--- config.mk ---
export PLATFORM = asap7
export DESIGN_NAME = tod_pps_gen
export DESIGN_NICKNAME = d
export VERILOG_FILES = /design/src/rtl/tod_pkg.sv /design/src/rtl/tod_cmp.sv /design/src/rtl/tod_pps_gen.sv
export SDC_FILE = /design/constraint.sdc
export NUM_CORES = 1
export LEC_CHECK = 0
export BUFFER_PORTS_ARGS = -buffer_cell BUFx2_ASAP7_75t_R
export CAP_MARGIN = 5
export CELL_PAD_IN_SITES_DETAIL_PLACEMENT = 0
export CELL_PAD_IN_SITES_GLOBAL_PLACEMENT = 1
export CORE_UTILIZATION = 30
export CORNER = BC
export CTS_BUF_LIST = BUFx8_ASAP7_75t_R
export DETAILED_ROUTE_END_ITERATION = 8
export PLACE_DENSITY = 0.59
export REMOVE_ABC_BUFFERS = 1
export SYNTH_ARGS = -nofsm -noshare
export SYNTH_HDL_FRONTEND = slang
export SYNTH_SLANG_ARGS = --single-unit
--- constraint.sdc ---
# times in ps, capacitances in fF
create_clock -name clk -period 935 [get_ports clk]
set_input_delay 233.75 -clock clk [delete_from_list [all_inputs] [get_ports clk]]
set_output_delay 233.75 -clock clk [all_outputs]
set_load 5 [all_outputs]
--- src/rtl/tod_pkg.sv ---
// tod_pkg: constants shared by the time-of-day blocks (tod_core and its
// downstream consumers).
//   TIME_WIDTH_NS  : width of the nanosecond field
//   TIME_WIDTH_SEC : width of the seconds field
//   NS_PER_SEC     : nanosecond field rollover value
//   IDLE/ARMED/HIGH: PPS generator FSM state encodings
package tod_pkg;

  localparam int     TIME_WIDTH_NS  = 32;
  localparam int     TIME_WIDTH_SEC = 48;
  localparam longint NS_PER_SEC     = 1000000000;

  // FSM encodings kept as plain constants so older blocks that compare
  // against raw 2-bit codes keep working.
  typedef logic [1:0] pps_state_t;
  localparam pps_state_t IDLE  = 2'd0;
  localparam pps_state_t ARMED = 2'd1;
  localparam pps_state_t HIGH  = 2'd2;

endpackage

--- src/rtl/tod_cmp.sv ---
// tod_cmp: time-of-day comparison helpers, shared by PPS, alarm and
// timestamp blocks.
//   cur_sec/cur_ns   : current ToD sample
//   ref_sec/ref_ns   : reference time for the >= compare
//   cur_ge_ref       : (cur_sec,cur_ns) >= (ref_sec,ref_ns), lexicographic
//   prev_sec/prev_ns : previous valid sample
//   prev_ok          : previous sample is usable for crossing detection
//   sample_ok        : current sample is valid and not a ToD jump
//   phase_ns         : position within the second being watched
//   crossing         : the ToD passed phase_ns between prev and cur
module tod_cmp #(
  parameter int TIME_WIDTH_NS  = 32,
  parameter int TIME_WIDTH_SEC = 48
) (
  input  logic [TIME_WIDTH_SEC-1:0] cur_sec,
  input  logic [TIME_WIDTH_NS-1:0]  cur_ns,
  input  logic [TIME_WIDTH_SEC-1:0] ref_sec,
  input  logic [TIME_WIDTH_NS-1:0]  ref_ns,
  output logic                      cur_ge_ref,
  input  logic [TIME_WIDTH_SEC-1:0] prev_sec,
  input  logic [TIME_WIDTH_NS-1:0]  prev_ns,
  input  logic                      prev_ok,
  input  logic                      sample_ok,
  input  logic [TIME_WIDTH_NS-1:0]  phase_ns,
  output logic                      crossing
);

  logic [TIME_WIDTH_SEC-1:0] prev_sec_inc;
  logic                      same_sec_cross;
  logic                      next_sec_cross;

  assign cur_ge_ref = (cur_sec > ref_sec) ||
                      ((cur_sec == ref_sec) && (cur_ns >= ref_ns));

  assign prev_sec_inc = prev_sec + TIME_WIDTH_SEC'(1);

  // Only a step of zero or exactly one second can cross; larger forward
  // steps and any backward step fall through both terms.
  assign same_sec_cross = (cur_sec == prev_sec) && (prev_ns < phase_ns);
  assign next_sec_cross = (cur_sec == prev_sec_inc);

  assign crossing = sample_ok && prev_ok && (cur_ns >= phase_ns) &&
                    (same_sec_cross || next_sec_cross);

endmodule

--- src/rtl/tod_pps_gen.sv ---
// tod_pps_gen: generates a 1PPS-style pulse from the running time of day.
//   clk, rst          : system clock, asynchronous active-high reset
//   tod_vld           : tod_ns/tod_sec valid this cycle
//   tod_ns, tod_sec   : current time of day
//   tod_jump          : ToD was set/offset/stepped this cycle
//   pps_en            : enable
//   pps_phase_ns      : edge position within the second
//   pps_width_ns      : pulse high time
//   pps_period_log2   : pulse every 2^N seconds
//   pps_out           : registered pulse output
//   pps_evt           : one-cycle strobe on each pulse start
//   pps_sec           : tod_sec captured at the trigger
//   pps_late_ns       : tod_ns - phase at the trigger (mod NS_PER_SEC)
//   cfg_err           : combinational, configuration is illegal
module tod_pps_gen
  import tod_pkg::*;
#(
  parameter int     TIME_WIDTH_NS  = tod_pkg::TIME_WIDTH_NS,
  parameter int     TIME_WIDTH_SEC = tod_pkg::TIME_WIDTH_SEC,
  parameter longint NS_PER_SEC     = tod_pkg::NS_PER_SEC
) (
  input  logic                      clk,
  input  logic                      rst,
  input  logic                      tod_vld,
  input  logic [TIME_WIDTH_NS-1:0]  tod_ns,
  input  logic [TIME_WIDTH_SEC-1:0] tod_sec,
  input  logic                      tod_jump,
  input  logic                      pps_en,
  input  logic [TIME_WIDTH_NS-1:0]  pps_phase_ns,
  input  logic [TIME_WIDTH_NS-1:0]  pps_width_ns,
  input  logic [2:0]                pps_period_log2,
  output logic                      pps_out,
  output logic                      pps_evt,
  output logic [TIME_WIDTH_SEC-1:0] pps_sec,
  output logic [TIME_WIDTH_NS-1:0]  pps_late_ns,
  output logic                      cfg_err
);

  localparam logic [TIME_WIDTH_NS:0] NS_ROLL = NS_PER_SEC[TIME_WIDTH_NS:0];

  pps_state_t                state;
  logic [TIME_WIDTH_NS-1:0]  prev_ns;
  logic [TIME_WIDTH_SEC-1:0] prev_sec;
  logic                      prev_ok;
  logic [TIME_WIDTH_NS-1:0]  end_ns;
  logic [TIME_WIDTH_SEC-1:0] end_sec;

  logic                      crossing;
  logic                      end_reached;
  logic [7:0]                period_mask;
  logic                      period_hit;
  logic                      trigger;
  logic                      start_pulse;
  logic [TIME_WIDTH_NS:0]    end_sum;
  logic [TIME_WIDTH_NS:0]    end_wrapped;
  logic                      end_wrap;
  logic [TIME_WIDTH_NS-1:0]  end_ns_next;
  logic [TIME_WIDTH_SEC-1:0] end_sec_next;
  logic [TIME_WIDTH_NS:0]    late_sum;
  logic [TIME_WIDTH_NS-1:0]  late_next;

  assign cfg_err = ({1'b0, pps_phase_ns} >= NS_ROLL) ||
                   (pps_width_ns == '0) ||
                   ({1'b0, pps_width_ns} >= NS_ROLL);

  tod_cmp #(
    .TIME_WIDTH_NS (TIME_WIDTH_NS),
    .TIME_WIDTH_SEC(TIME_WIDTH_SEC)
  ) u_cmp (
    .cur_sec   (tod_sec),
    .cur_ns    (tod_ns),
    .ref_sec   (end_sec),
    .ref_ns    (end_ns),
    .cur_ge_ref(end_reached),
    .prev_sec  (prev_sec),
    .prev_ns   (prev_ns),
    .prev_ok   (prev_ok),
    .sample_ok (tod_vld && !tod_jump),
    .phase_ns  (pps_phase_ns),
    .crossing  (crossing)
  );

  // Low period_log2 bits of the second must be zero for the pulse to fire.
  assign period_mask = 8'((9'd1 << pps_period_log2) - 9'd1);
  assign period_hit  = (tod_sec[7:0] & period_mask) == 8'd0;
  assign trigger     = crossing && period_hit;

  // Back-to-back restarts are suppressed so pps_evt never stretches.
  assign start_pulse = trigger &&
                       ((state == ARMED) || ((state == HIGH) && !pps_evt));

  // End time is phase+width, carried into the next second when it wraps.
  assign end_sum      = {1'b0, pps_phase_ns} + {1'b0, pps_width_ns};
  assign end_wrap     = end_sum >= NS_ROLL;
  assign end_wrapped  = end_sum - NS_ROLL;
  assign end_ns_next  = end_wrap ? end_wrapped[TIME_WIDTH_NS-1:0]
                                 : end_sum[TIME_WIDTH_NS-1:0];
  assign end_sec_next = end_wrap ? tod_sec + TIME_WIDTH_SEC'(1) : tod_sec;

  // Lateness modulo one second; a borrow adds NS_PER_SEC back in.
  assign late_sum  = {1'b0, tod_ns} - {1'b0, pps_phase_ns} +
                     ((tod_ns >= pps_phase_ns) ? '0 : NS_ROLL);
  assign late_next = late_sum[TIME_WIDTH_NS-1:0];

  // Last valid sample; crossing detection re-arms after a jump or IDLE.
  always_ff @(posedge clk or posedge rst) begin
    if (rst) begin
      prev_ns  <= '0;
      prev_sec <= '0;
      prev_ok  <= 1'b0;
    end else begin
      if (tod_vld) begin
        prev_ns  <= tod_ns;
        prev_sec <= tod_sec;
      end
      if (tod_jump || (state == IDLE)) begin
        prev_ok <= 1'b0;
      end else if (tod_vld) begin
        prev_ok <= 1'b1;
      end
    end
  end

  always_ff @(posedge clk or posedge rst) begin
    if (rst) begin
      state       <= IDLE;
      pps_out     <= 1'b0;
      pps_evt     <= 1'b0;
      pps_sec     <= '0;
      pps_late_ns <= '0;
      end_ns      <= '0;
      end_sec     <= '0;
    end else begin
      pps_evt <= 1'b0;
      if (!pps_en || cfg_err) begin
        state   <= IDLE;
        pps_out <= 1'b0;
      end else if (start_pulse) begin
        state       <= HIGH;
        pps_out     <= 1'b1;
        pps_evt     <= 1'b1;
        pps_sec     <= tod_sec;
        pps_late_ns <= late_next;
        end_ns      <= end_ns_next;
        end_sec     <= end_sec_next;
      end else begin
        case (state)
          IDLE: begin
            state   <= ARMED;
            pps_out <= 1'b0;
          end
          ARMED: begin
            pps_out <= 1'b0;
          end
          HIGH: begin
            if (tod_jump || (tod_vld && end_reached)) begin
              state   <= ARMED;
              pps_out <= 1'b0;
            end
          end
          default: begin
            state   <= IDLE;
            pps_out <= 1'b0;
          end
        endcase
      end
    end
  end

endmodule

--- asap7_excerpts/config.mk ---
# Some lines of asap7/config.mk
# The design's config.mk overrides what is set with ?=.
export DONT_USE_CELLS          = *x1p*_ASAP7* *xp*_ASAP7*
export DONT_USE_CELLS          += SDF* ICG*
export IO_PLACER_H             ?= M4
export IO_PLACER_V             ?= M5
export PLACE_DENSITY ?= 0.60
export MIN_ROUTING_LAYER       ?= M2
export MIN_CLK_ROUTING_LAYER   ?= M4
export MAX_ROUTING_LAYER       ?= M7
--- asap7_excerpts/tech.lef ---
# Some lines of asap7/lef/asap7_tech_1x_201209.lef
LAYER M2
  TYPE ROUTING ;
  DIRECTION HORIZONTAL ;
  WIDTH 0.018 ;
  PITCH 0.045 0.036 ;
END M2
LAYER M3
  TYPE ROUTING ;
  DIRECTION VERTICAL ;
  PITCH 0.036 ;
  WIDTH 0.018 ;
END M3
LAYER M4
  TYPE ROUTING ;
  DIRECTION HORIZONTAL ;
  PITCH 0.048 ;
  WIDTH 0.024 ;
END M4
LAYER M5
  TYPE ROUTING ;
  DIRECTION VERTICAL ;
  PITCH 0.048 ;
  WIDTH 0.024 ;
END M5
LAYER M6
  TYPE ROUTING ;
  DIRECTION HORIZONTAL ;
  PITCH 0.064 ;
  WIDTH 0.032 ;
END M6
LAYER M7
  TYPE ROUTING ;
  DIRECTION VERTICAL ;
  PITCH 0.064 ;
  WIDTH 0.032 ;
  TYPE ROUTING ;
  DIRECTION VERTICAL ;
END M7
# Some lines of asap7/lef/asap7sc7p5t_28_R_1x_220121a.lef
SITE asap7sc7p5t
  CLASS CORE ;
  SIZE 0.054 BY 0.270 ;
END asap7sc7p5t
--- asap7_excerpts/setRC.tcl ---
# Some lines of asap7/setRC.tcl
# kohm/um and fF/um, for estimates until the routed wires are extracted.
set_layer_rc -layer M2 -resistance 4.62311E-02 -capacitance 1.84542E-01
set_layer_rc -layer M3 -resistance 3.63251E-02 -capacitance 1.53955E-01
set_layer_rc -layer M4 -resistance 2.03083E-02 -capacitance 1.89434E-01
set_layer_rc -layer M5 -resistance 1.93005E-02 -capacitance 1.71593E-01
set_layer_rc -layer M6 -resistance 1.18619E-02 -capacitance 1.76146E-01
set_layer_rc -layer M7 -resistance 1.25311E-02 -capacitance 1.47030E-01
set_wire_rc -signal -resistance 3.23151E-02 -capacitance 1.73323E-01
set_wire_rc -clock -resistance 5.13971E-02 -capacitance 1.44549E-01
--- asap7_excerpts/cells.lib ---
/* Excerpt of the cell library that the flow read, with its values unchanged. It holds, for a
   selection of cell families, the type with the most instances after synthesis. It also covers part
   of the worst setup path after layout. Some of that path's arcs have their delay table, in full.
   Where several tables fit an arc's edges, the slowest sets its delay; tables that set no delay on
   this path are left out. Units and nominal conditions, the same in each file, are given once.
   Everything else is left out. */
/* asap7/lib/NLDM/asap7sc7p5t_AO_RVT_FF_nldm_211120.lib.gz */
library (asap7sc7p5t_AO_RVT_FF_nldm_211120) {
  delay_model : table_lookup;
  capacitive_load_unit (1,ff);
  leakage_power_unit : "1pW";
  time_unit : "1ps";
  voltage_unit : "1V";
  nom_temperature : 0;
  nom_voltage : 0.77;
  operating_conditions (PVT_0P77V_0C) {
    process : 1;
    temperature : 0;
    voltage : 0.77;
  }
  cell (AO21x1_ASAP7_75t_R) {
    area : 0.08748;
    leakage_power () {
      value : 82.0151;
    }
    pin (Y) {
      direction : output;
      function : "(A1 * A2) + (B)";
    }
    pin (A1) {
      direction : input;
      capacitance : 0.620008;
    }
    pin (A2) {
      direction : input;
      capacitance : 0.634173;
    }
    pin (B) {
      direction : input;
      capacitance : 0.634463;
    }
  }
}
/* asap7/lib/NLDM/asap7sc7p5t_INVBUF_RVT_FF_nldm_220122.lib.gz */
library (asap7sc7p5t_INVBUF_RVT_FF_nldm_211120) {
  cell (INVx1_ASAP7_75t_R) {
    area : 0.04374;
    leakage_power () {
      value : 32.6162;
    }
    pin (Y) {
      direction : output;
      function : "!A";
    }
    pin (A) {
      direction : input;
      capacitance : 0.683716;
    }
  }
}
/* asap7/lib/NLDM/asap7sc7p5t_OA_RVT_FF_nldm_211120.lib.gz */
library (asap7sc7p5t_OA_RVT_FF_nldm_211120) {
  cell (OA21x2_ASAP7_75t_R) {
    area : 0.10206;
    leakage_power () {
      value : 118.393;
    }
    pin (Y) {
      direction : output;
      function : "(A1 * B) + (A2 * B)";
    }
    pin (A1) {
      direction : input;
      capacitance : 0.618357;
    }
    pin (A2) {
      direction : input;
      capacitance : 0.64849;
    }
    pin (B) {
      direction : input;
      capacitance : 0.636321;
    }
  }
}
/* asap7/lib/NLDM/asap7sc7p5t_SIMPLE_RVT_FF_nldm_211120.lib.gz */
library (asap7sc7p5t_SIMPLE_RVT_FF_nldm_250407) {
  lu_table_template (delay_template_7x7) {
    variable_1 : input_net_transition;
    variable_2 : total_output_net_capacitance;
  }
  cell (MAJx2_ASAP7_75t_R) {
    area : 0.13122;
    pin (Y) {
      direction : output;
      function : "(A * B) + (A * C) + (B * C)";
      timing () {
        related_pin : "C";
        timing_sense : positive_unate;
        timing_type : combinational;
        when : "(!A * B)";
        cell_fall (delay_template_7x7) {
          index_1 ("5, 10, 20, 40, 80, 160, 320");
          index_2 ("1.44, 2.88, 5.76, 11.52, 23.04, 46.08, 92.16");
          values ( \
            "19.4787, 22.0238, 26.22, 33.548, 47.25, 74.1126, 127.639", \
            "20.8327, 23.3755, 27.5774, 34.9111, 48.6112, 75.4806, 129.027", \
            "23.2751, 25.8125, 30.0167, 37.3536, 51.0621, 77.9285, 131.46", \
            "27.2151, 29.8201, 34.1, 41.498, 55.2253, 82.0925, 135.631", \
            "32.8908, 35.6421, 40.0452, 47.5941, 61.4261, 88.3516, 141.877", \
            "41.1653, 44.1324, 48.7748, 56.5461, 70.5465, 97.4658, 151.056", \
            "53.8078, 57.1327, 62.2559, 70.4565, 84.713, 111.675, 165.274" \
          );
        }
      }
    }
    pin (A) {
      direction : input;
      capacitance : 0.660089;
    }
    pin (B) {
      direction : input;
      capacitance : 1.2507;
    }
    pin (C) {
      direction : input;
      capacitance : 1.07706;
    }
  }
  cell (OR3x1_ASAP7_75t_R) {
    area : 0.08748;
    pin (Y) {
      direction : output;
      function : "(A) + (B) + (C)";
      timing () {
        related_pin : "A";
        timing_sense : positive_unate;
        timing_type : combinational;
        cell_fall (delay_template_7x7) {
          index_1 ("5, 10, 20, 40, 80, 160, 320");
          index_2 ("0.72, 1.44, 2.88, 5.76, 11.52, 23.04, 46.08");
          values ( \
            "17.9991, 20.5635, 24.8166, 32.2026, 45.8747, 72.5993, 125.823", \
            "19.2306, 21.7854, 26.045, 33.4353, 47.1098, 73.841, 127.065", \
            "22.079, 24.6317, 28.8915, 36.2849, 49.9621, 76.7037, 129.928", \
            "26.5332, 29.1725, 33.542, 41.0852, 54.8386, 81.5859, 134.822", \
            "33.1559, 35.8486, 40.2492, 47.8224, 61.7935, 88.764, 142.04", \
            "43.2044, 46.103, 50.6897, 58.3465, 72.2511, 99.2284, 152.798", \
            "59.3552, 62.4705, 67.4788, 75.4555, 89.3861, 116.242, 169.615" \
          );
        }
      }
    }
    pin (A) {
      direction : input;
      capacitance : 0.653695;
    }
    pin (B) {
      direction : input;
      capacitance : 0.613187;
    }
    pin (C) {
      direction : input;
      capacitance : 0.646268;
    }
  }
  cell (XNOR2x2_ASAP7_75t_R) {
    area : 0.16038;
    cell_leakage_power : 154.365;
    leakage_power () {
      value : 154.365;
    }
    pin (Y) {
      direction : output;
      function : "(A * B) + (!A * !B)";
    }
    pin (A) {
      direction : input;
      capacitance : 1.08224;
    }
    pin (B) {
      direction : input;
      capacitance : 1.01434;
    }
  }
}
/* asap7/lib/NLDM/asap7sc7p5t_SEQ_RVT_FF_nldm_220123.lib */
library (asap7sc7p5t_SEQ_RVT_FF_nldm_220123) {
  cell (DFFASRHQNx1_ASAP7_75t_R) {
    area : 0.37908;
    leakage_power () {
      value : 190.671;
    }
    pin (QN) {
      direction : output;
      function : "IQN";
    }
    pin (CLK) {
      direction : input;
      capacitance : 0.503152;
    }
    pin (D) {
      direction : input;
      capacitance : 0.623429;
    }
    pin (RESETN) {
      direction : input;
      capacitance : 0.802909;
    }
    pin (SETN) {
      direction : input;
      capacitance : 1.16446;
    }
    ff (IQN,IQNN) {
      clear : "!SETN";
      clocked_on : "CLK";
      next_state : "!D";
      preset : "!RESETN";
    }
  }
}
# Word-level counts from Yosys, hierarchy flattened

Index checks and enable logic that the tools add are counted.

Register bits: 245
Bits in latches: 0
Memory bits (writable): 0
ROM bits: 0
Input bits: 152
Output and inout port bits: 83
Memories kept: 0

Add/sub/neg operators: 7
Multiply operators: 0
Div/mod/pow operators: 0
Order comparisons: 7
Eq/ne operators: 7
Shift-type cells: 1
Mux-type cells: 15
Bitwise gates (word level): 2
Reductions and logical operators: 27

Operators with widths:

| operator                 | number |
|---|---|
| $eq A48 B48 Y1           | 3 |
| $add A48 B1 Y48 const B  | 2 |
| $ge A32 B30 Y1 const B   | 2 |
| $ge A32 B32 Y1           | 2 |
| $gt A48 B48 Y1           | 1 |
| $mux W48                 | 1 |
| $add A32 B32 Y33         | 1 |
| $ge A33 B30 Y1 const B   | 1 |
| $add A32 B30 Y32         | 1 |
| $logic_not A32 Y1        | 1 |
| $lt A32 B32 Y1           | 1 |
| $mux W32                 | 1 |
| $sub A32 B30 Y32 const B | 1 |
| $sub A32 B32 Y32         | 1 |
| $mux W30                 | 1 |
| $logic_and A1 B1 Y1      | 10 |
| $and A8 B8 Y8            | 1 |
| $logic_not A8 Y1         | 1 |
| $logic_or A1 B1 Y1       | 8 |
| $mux W1                  | 8 |
| $shl A1 B3 Y8 const A    | 1 |
| $sub A8 B1 Y8 const B    | 1 |
| $mux W2                  | 3 |
| $pmux W2 S3              | 1 |
| other kinds (9)          | 12 |

# Longest topological paths before layout

Word-level depth: 9
Depth in mapped cells: 24
Depth with buffers taken out: 23

# Modules after synthesis

Synthesis repeated with hierarchy kept, for this count alone.

Cell total of the unflattened synthesis: 2708
Area, all modules: 341.216 um2

By module, submodules not included:

| module      | times used | cells each | area an instance (um2) | sequential area each (um2) |
|---|---|---|---|---|
| tod_pps_gen | 1          | 1967       | 260.370                | 92.875 |
| tod_cmp     | 1          | 741        | 80.846                 | 0.000 |

# Worst setup path after synthesis

OpenSTA, ideal clock, no wires.

Kind: input port to flip-flop
Start point: input port pps_phase_ns[0]
End point: register pps_late_ns[27]
Arrival time: 776.2 ps
Data required time: 920.3 ps
Slack: 144.1 ps
Cell stages on the path: 24
Path through: BUFx2 > AND2x2 > FAx1 > AND3x1 > OA211x2 > OA211x2 > OA221x2 > OR3x1 > AO21x1 > AO221x1 > AO21x1 > BUFx2 > FAx1 > AO32x1 > AO21x1 > OA22x2 > OA221x2 > OR3x1 > OA21x2 > AO221x1 > AO21x1 > AO21x1 > XNOR2x2 > OA21x2

Word-level cells in the longest chain between the ends: 7

RTL lines:

| what                                                   | line               | text |
|---|---|---|
| from (decl)                                            | tod_pps_gen.sv:29  | `input logic [TIME_WIDTH_NS-1:0] pps_phase_ns,` |
| branches (longest 7 deep; another with $ge A32 B32 Y1) | n/a                |  |
| to (signal assigned)                                   | tod_pps_gen.sv:143 | `pps_late_ns <= late_next;` |
| to (decl)                                              | tod_pps_gen.sv:35  | `output logic [TIME_WIDTH_NS-1:0] pps_late_ns,` |

Several ways; the timed one is not identified.
A chain may end at the register's enable or synchronous reset.

# Worst setup path after layout

Start point: input port pps_phase_ns[2]
End point: register pps_late_ns[27]

The elaborated chain is that of the path after synthesis.

# The excerpt's cells in the synthesized netlist

Cells by type:

| library cell                  | number | area (um2) |
|---|---|---|
| OA21x2                        | 251    | 25.617 |
| DFFASRHQNx1                   | 245    | 92.875 |
| INVx1                         | 232    | 10.148 |
| XNOR2x2                       | 172    | 27.585 |
| AO21x1                        | 171    | 14.959 |
| MAJx2                         | 80     | 10.498 |
| OR3x1                         | 55     | 4.811 |
| types not in the excerpt (39) | 1223   | 135.419 |
| total                         | 2429   | 321.912 |

# Slew, load and delay along the final worst setup path

Loads are pin plus wire capacitance. Wire resistance can move a delay away from a plain table lookup.

Kind: input port to flip-flop
Arrival at the input port: 233.8 ps

Arc by arc:

| library cell | arc       | edges        | input wire delay (ps) | input slew (ps) | load (fF) | arc delay (ps) |
|---|---|---|---|---|---|---|
| BUFx2        | A to Y    | rise to rise | 0.0                   | 0.1             | 6.53      | 18.1 |
| INVx1        | A to Y    | rise to fall | 1.5                   | 24.0            | 3.26      | 16.1 |
| AND2x2       | B to Y    | fall to fall | 0.1                   | 21.4            | 1.68      | 19.4 |
| FAx1         | CI to CON | fall to rise | 0.1                   | 8.0             | 0.71      | 14.3 |
| INVx1        | A to Y    | rise to fall | 0.0                   | 28.5            | 0.61      | 7.8 |
| OA211x2      | A1 to Y   | fall to fall | 0.0                   | 9.3             | 0.87      | 22.1 |
| OA211x2      | A2 to Y   | fall to fall | 0.1                   | 9.6             | 1.63      | 23.7 |
| OA221x2      | B1 to Y   | fall to fall | 0.3                   | 11.7            | 0.82      | 22.8 |
| OR3x1        | A to Y    | fall to fall | 0.1                   | 8.3             | 1.45      | 21.3 |
| AO21x1       | A2 to Y   | fall to fall | 0.3                   | 12.4            | 1.36      | 17.3 |
| AO221x1      | B1 to Y   | fall to fall | 0.2                   | 10.3            | 0.70      | 20.2 |
| AO21x1       | A1 to Y   | fall to fall | 0.1                   | 8.6             | 6.83      | 29.9 |
| BUFx3        | A to Y    | fall to fall | 0.5                   | 38.9            | 21.13     | 35.1 |
| FAx1         | CI to CON | fall to rise | 1.9                   | 43.5            | 5.28      | 49.3 |
| FAx1         | CON to SN | rise to fall | 0.0                   | 78.4            | 4.56      | 38.5 |
| AND3x1       | C to Y    | fall to fall | 0.2                   | 93.6            | 1.13      | 28.1 |
| MAJx2        | C to Y    | fall to fall | 0.1                   | 10.0            | 2.16      | 22.0 |
| OR3x1        | C to Y    | fall to fall | 0.2                   | 12.4            | 0.66      | 20.8 |
| OA21x2       | B to Y    | fall to fall | 0.0                   | 8.1             | 0.74      | 12.5 |
| OA21x2       | B to Y    | fall to fall | 0.1                   | 6.3             | 2.17      | 13.8 |
| AO221x1      | B2 to Y   | fall to fall | 0.3                   | 10.4            | 3.71      | 29.6 |
| AO21x1       | A1 to Y   | fall to fall | 0.7                   | 24.3            | 1.84      | 22.7 |
| AO21x1       | A2 to Y   | fall to fall | 0.2                   | 13.1            | 2.15      | 19.7 |
| XNOR2x2      | B to Y    | fall to rise | 0.1                   | 14.4            | 0.69      | 21.7 |
| OA21x2       | A2 to Y   | rise to rise | 0.0                   | 6.7             | 0.72      | 14.4 |

Arrival time: 802.2 ps
Data required time: 984.6 ps
Slack: 182.4 ps

==> results.toml <==
[run_status]
status = "complete, no violations"

[layout]
area_delta_synth_final_pct = 10.5
n_fill_cell = 5132
finalNonFillerCells = 3108
nets = 2958
diodes = 0
drive_gt1_share_pct = 44.6

[logic_synthesis]
seq_area_frac_synth_pct = 28.9
ys_warn_count = 1
ys_types = 46
synth_comb_area_leader = "compound AO/OA/AOI/OAI gates"
synthAdderAreaFrac_pct = 4.59
ys_ff_latch = 245
synthXorXnorAreaFrac_pct = 15.1
syn-cell-area_um2 = 322
synth.avg_cell_area_um2 = 0.133
synth_compound_area_share_pct = 25.6
synthCells = 2429
synth_simple_gate_area_share_pct = 18.7

[setup_path]
r2r_start = "prev_sec[1]$_DFFE_PP0P_"
crit_top_cell = "AO21x1"
end_kind = "flip-flop"
cp.arrival_ps = 802
cp-start-kind = "primary input"
crit_fanout = 12
reg2reg_depth = 13
slowest_stage = "FAx1"
regToRegEndpoint = "pps_late_ns[23]$_DFFE_PP0P_"
cp.required_ps = 985
crit_type = "primary input to flip-flop"
crit_chain = "BUFx2, INVx1, AND2x2, FAx1, INVx1, OA211x2, OA211x2, OA221x2, OR3x1, AO21x1, AO221x1, AO21x1, BUFx3, FAx1, AND3x1, MAJx2, OR3x1, OA21x2, OA21x2, AO221x1, AO21x1, AO21x1, XNOR2x2, OA21x2"
r2r_slack_ps = 254
path_buf_inv = 4
crit_family = "compound AO/OA/AOI/OAI gates"
cp_slowest_stage_delay_ps = 88
cp-startpoint = "pps_phase_ns[2]"

[global_route]
grt_util_all_layers_pct = 8.33
grt_max_degree = 98
grt_pass1_wl_um = 12500
grt_overflow = 0
grt_pass1_vias = 21400

[clocking]
hold_buffers = 0
cts_tree = "done"
clk_latency_ps = 66
path_clk_slew_ps = 10
clock_path_buffers = 3
clock_sinks = 245
cts_buffers = 35
cts_root_buffer = "BUFx8"
cts_setup_buffers = 0
cts-resized-gates = 0
htree_levels = 2

[timing]
period_needed_ps = 753
worst_slack_ps = 182
slew_headroom_pct = 2.99
setup_viol = 0
finalMaxSlewViolations = 0
hold_viol_final = 0
period_share_pct = 80.5
clock_skew_ps = 4.29
fin_hold_ws_ps = 40.0
rsz0062_at_grt = "no"
finalSetupTns_ps = 0
tightest_slew_ps = 310
fmax_mhz = 1330

[route]
maxUsedRoutingLayer = "M5"
wl_m3_um = 4150
vias = 23700
wl_per_cell_um = 2.74
wirelength_um = 8520
remaining_drc_errors = 0
dr.pass1.iters = 4
viasPerCell = 7.61
ant_nets = 0
dr_wl_m4_um = 620
wl_m2_um = 3440
drt_iter0_drc = 472

[placed_design]
port_buffers = 234
dp_slack_ps = 115
dpl.cell_count = 3051
dp_hpwl_um = 6510
routabilityCongestion = 0.587

[hold_path]
hp-start = "pps_late_ns[16]$_DFFE_PP0P_"
holdCritPathClass = "flip-flop to flip-flop"
hold_depth = 1
min_to = "pps_late_ns[16]$_DFFE_PP0P_"

[power_and_ir_drop]
powerDensity_nw_per_um2 = 3290
ir_drop_uv = 1380
p_leak_nw = 225

[floorplan]
core_um2 = 1070
die_x_um = 34.8
ios = 235
num_rows = 121
initial_core_util_pct = 30.1
dieArea_um2 = 1210
die_y_um = 34.8

[flow_run]
drv_cap = 0
[routing by layer]
metal	vias to the layer above	track usage [%]
M1	8810	-
M2	13700	19.3
M3	1012	17.1
M4	162	2.18
M5	0	2.03
M6	0	0
M7	-	0
[worst max-delay path by stage]
stage / end / slack [ps] / cells after the start
2_1_floorplan: end_sec[33]$_DFFE_PP0P_ / -149 / 7
3_3_place_gp: pps_late_ns[27]$_DFFE_PP0P_ / 119 / 24
3_5_place_dp: pps_late_ns[27]$_DFFE_PP0P_ / 115 / 24
4_1_cts: pps_late_ns[27]$_DFFE_PP0P_ / 185 / 24
5_1_grt: pps_late_ns[27]$_DFFE_PP0P_ / 165 / 24
6_report: pps_late_ns[27]$_DFFE_PP0P_ / 182 / 24
[through the flow]
| stage | utilization (%) | area, um^2 | total power, W |
|---|---|---|---|
| after floorplan | - | 320 | 0.000732 |
| after global placement | 32.5 | 347 | 0.000803 |
| after detailed placement | 32.5 | 347 | 0.000805 |
| after CTS | 33.3 | 356 | 0.00118 |
| after global routing | 33.3 | 356 | 0.00121 |
| final | 33.3 | 356 | 0.00117 |
[sequential cells by signal (all words and copies together), names as in the netlist]
register	flops
pps_late_ns	32
pps_sec	48
pps_out	1
prev_sec	48
end_sec	48
pps_evt	1
prev_ns	32
prev_ok	1
end_ns	32
state	2
[cells in the mapped netlist (all sizes together)]
cell type	number	area [um^2]
OA21	251	25.6
DFFASRHQN	245	92.9
INV	233	10.2
XNOR2	173	27.8
AO21	171	15.0
BUF	171	12.7
NAND2	165	14.5
AND2	139	12.2
XOR2	129	20.7
AND3	94	8.22
OA211	91	10.6
MAJ	80	10.5
AOI21	59	6.88
OR3	55	4.81
OR4	49	5.02
NOR2	41	3.59
OR2	37	3.24
AND4	27	2.76
AO221	27	3.94
AO22	23	3.02
FA	21	4.29
OA31	21	4.59
OR5	21	2.45
OAI21	20	2.33
AND5	14	1.81
AOI22	11	1.60
AO31	9	2.10
OA22	9	1.31
AOI211	8	1.40
NAND3	7	1.12
AO211	5	1.17
AO32	4	0.467
AOI221	4	0.816
NOR3	4	0.642
OAI22	4	0.583
AO222	2	0.350
OA221	2	0.467
OA222	2	0.350
TIEHI	1	0.0437
[worst reg2reg max path: stages (launching register included)]
cell and delay (ps):
DFFASRHQNx1 58, OR4x2 47, OR5x1 57, OR4x1 66, OR4x1 68, OR4x1 37
OA21x2 15, AOI21x1 10, AND5x1 30, AND5x2 30, OA211x2 44, NAND2x2 59
INVx2 83, OA21x2 61
[final cells by class]
type / instances / area, um^2 / area share [%]
clock inverters: 14 / 0.729 / 0.205
tie cells: 245 / 10.7 / 3.01
multi-input cells: 1779 / 206 / 58.0
well taps: 303 / 8.84 / 2.48
clock buffers: 43 / 7.52 / 2.12
flip-flops and latches: 245 / 92.9 / 26.1
inverters: 233 / 10.3 / 2.89
repair buffers: 246 / 18.5 / 5.21
[layout by cell type (no fill, tap or decap), types with 59 or more instances in the layout]
| cell type | instances |
|---|---|
| INVx1 | 239 |
| XOR2x2 | 129 |
| OA21x2 | 251 |
| BUFx2 | 234 |
| DFFASRHQNx1 | 245 |
| AND2x2 | 139 |
| XNOR2x2 | 172 |
| AO21x1 | 171 |
| MAJx2 | 80 |
| NAND2x1 | 164 |
| TIEHIx1 | 245 |
| AND3x1 | 94 |
| OA211x2 | 91 |
| AOI21x1 | 59 |
[logic make-up (layout without fill, tap and decap cells)]
group,count (synthesis),in the layout
xor gates and xnor gates,302,302
DFF,245,245
buffers and inverters,404,536
and+or+nand+nor,653,653
adders and majority gates,101,101
AOI/OAI and AO/OA,723,723
other,1,245
[where the power goes]
group / internal (W) / total (W) / switching (W)
sequential: 0.000305 / 0.000323 / 0.0000177
clock: 0.000211 / 0.000371 / 0.000160
combinational: 0.000252 / 0.000476 / 0.000224
No activity file was read; power rests on OpenSTA's default activity.
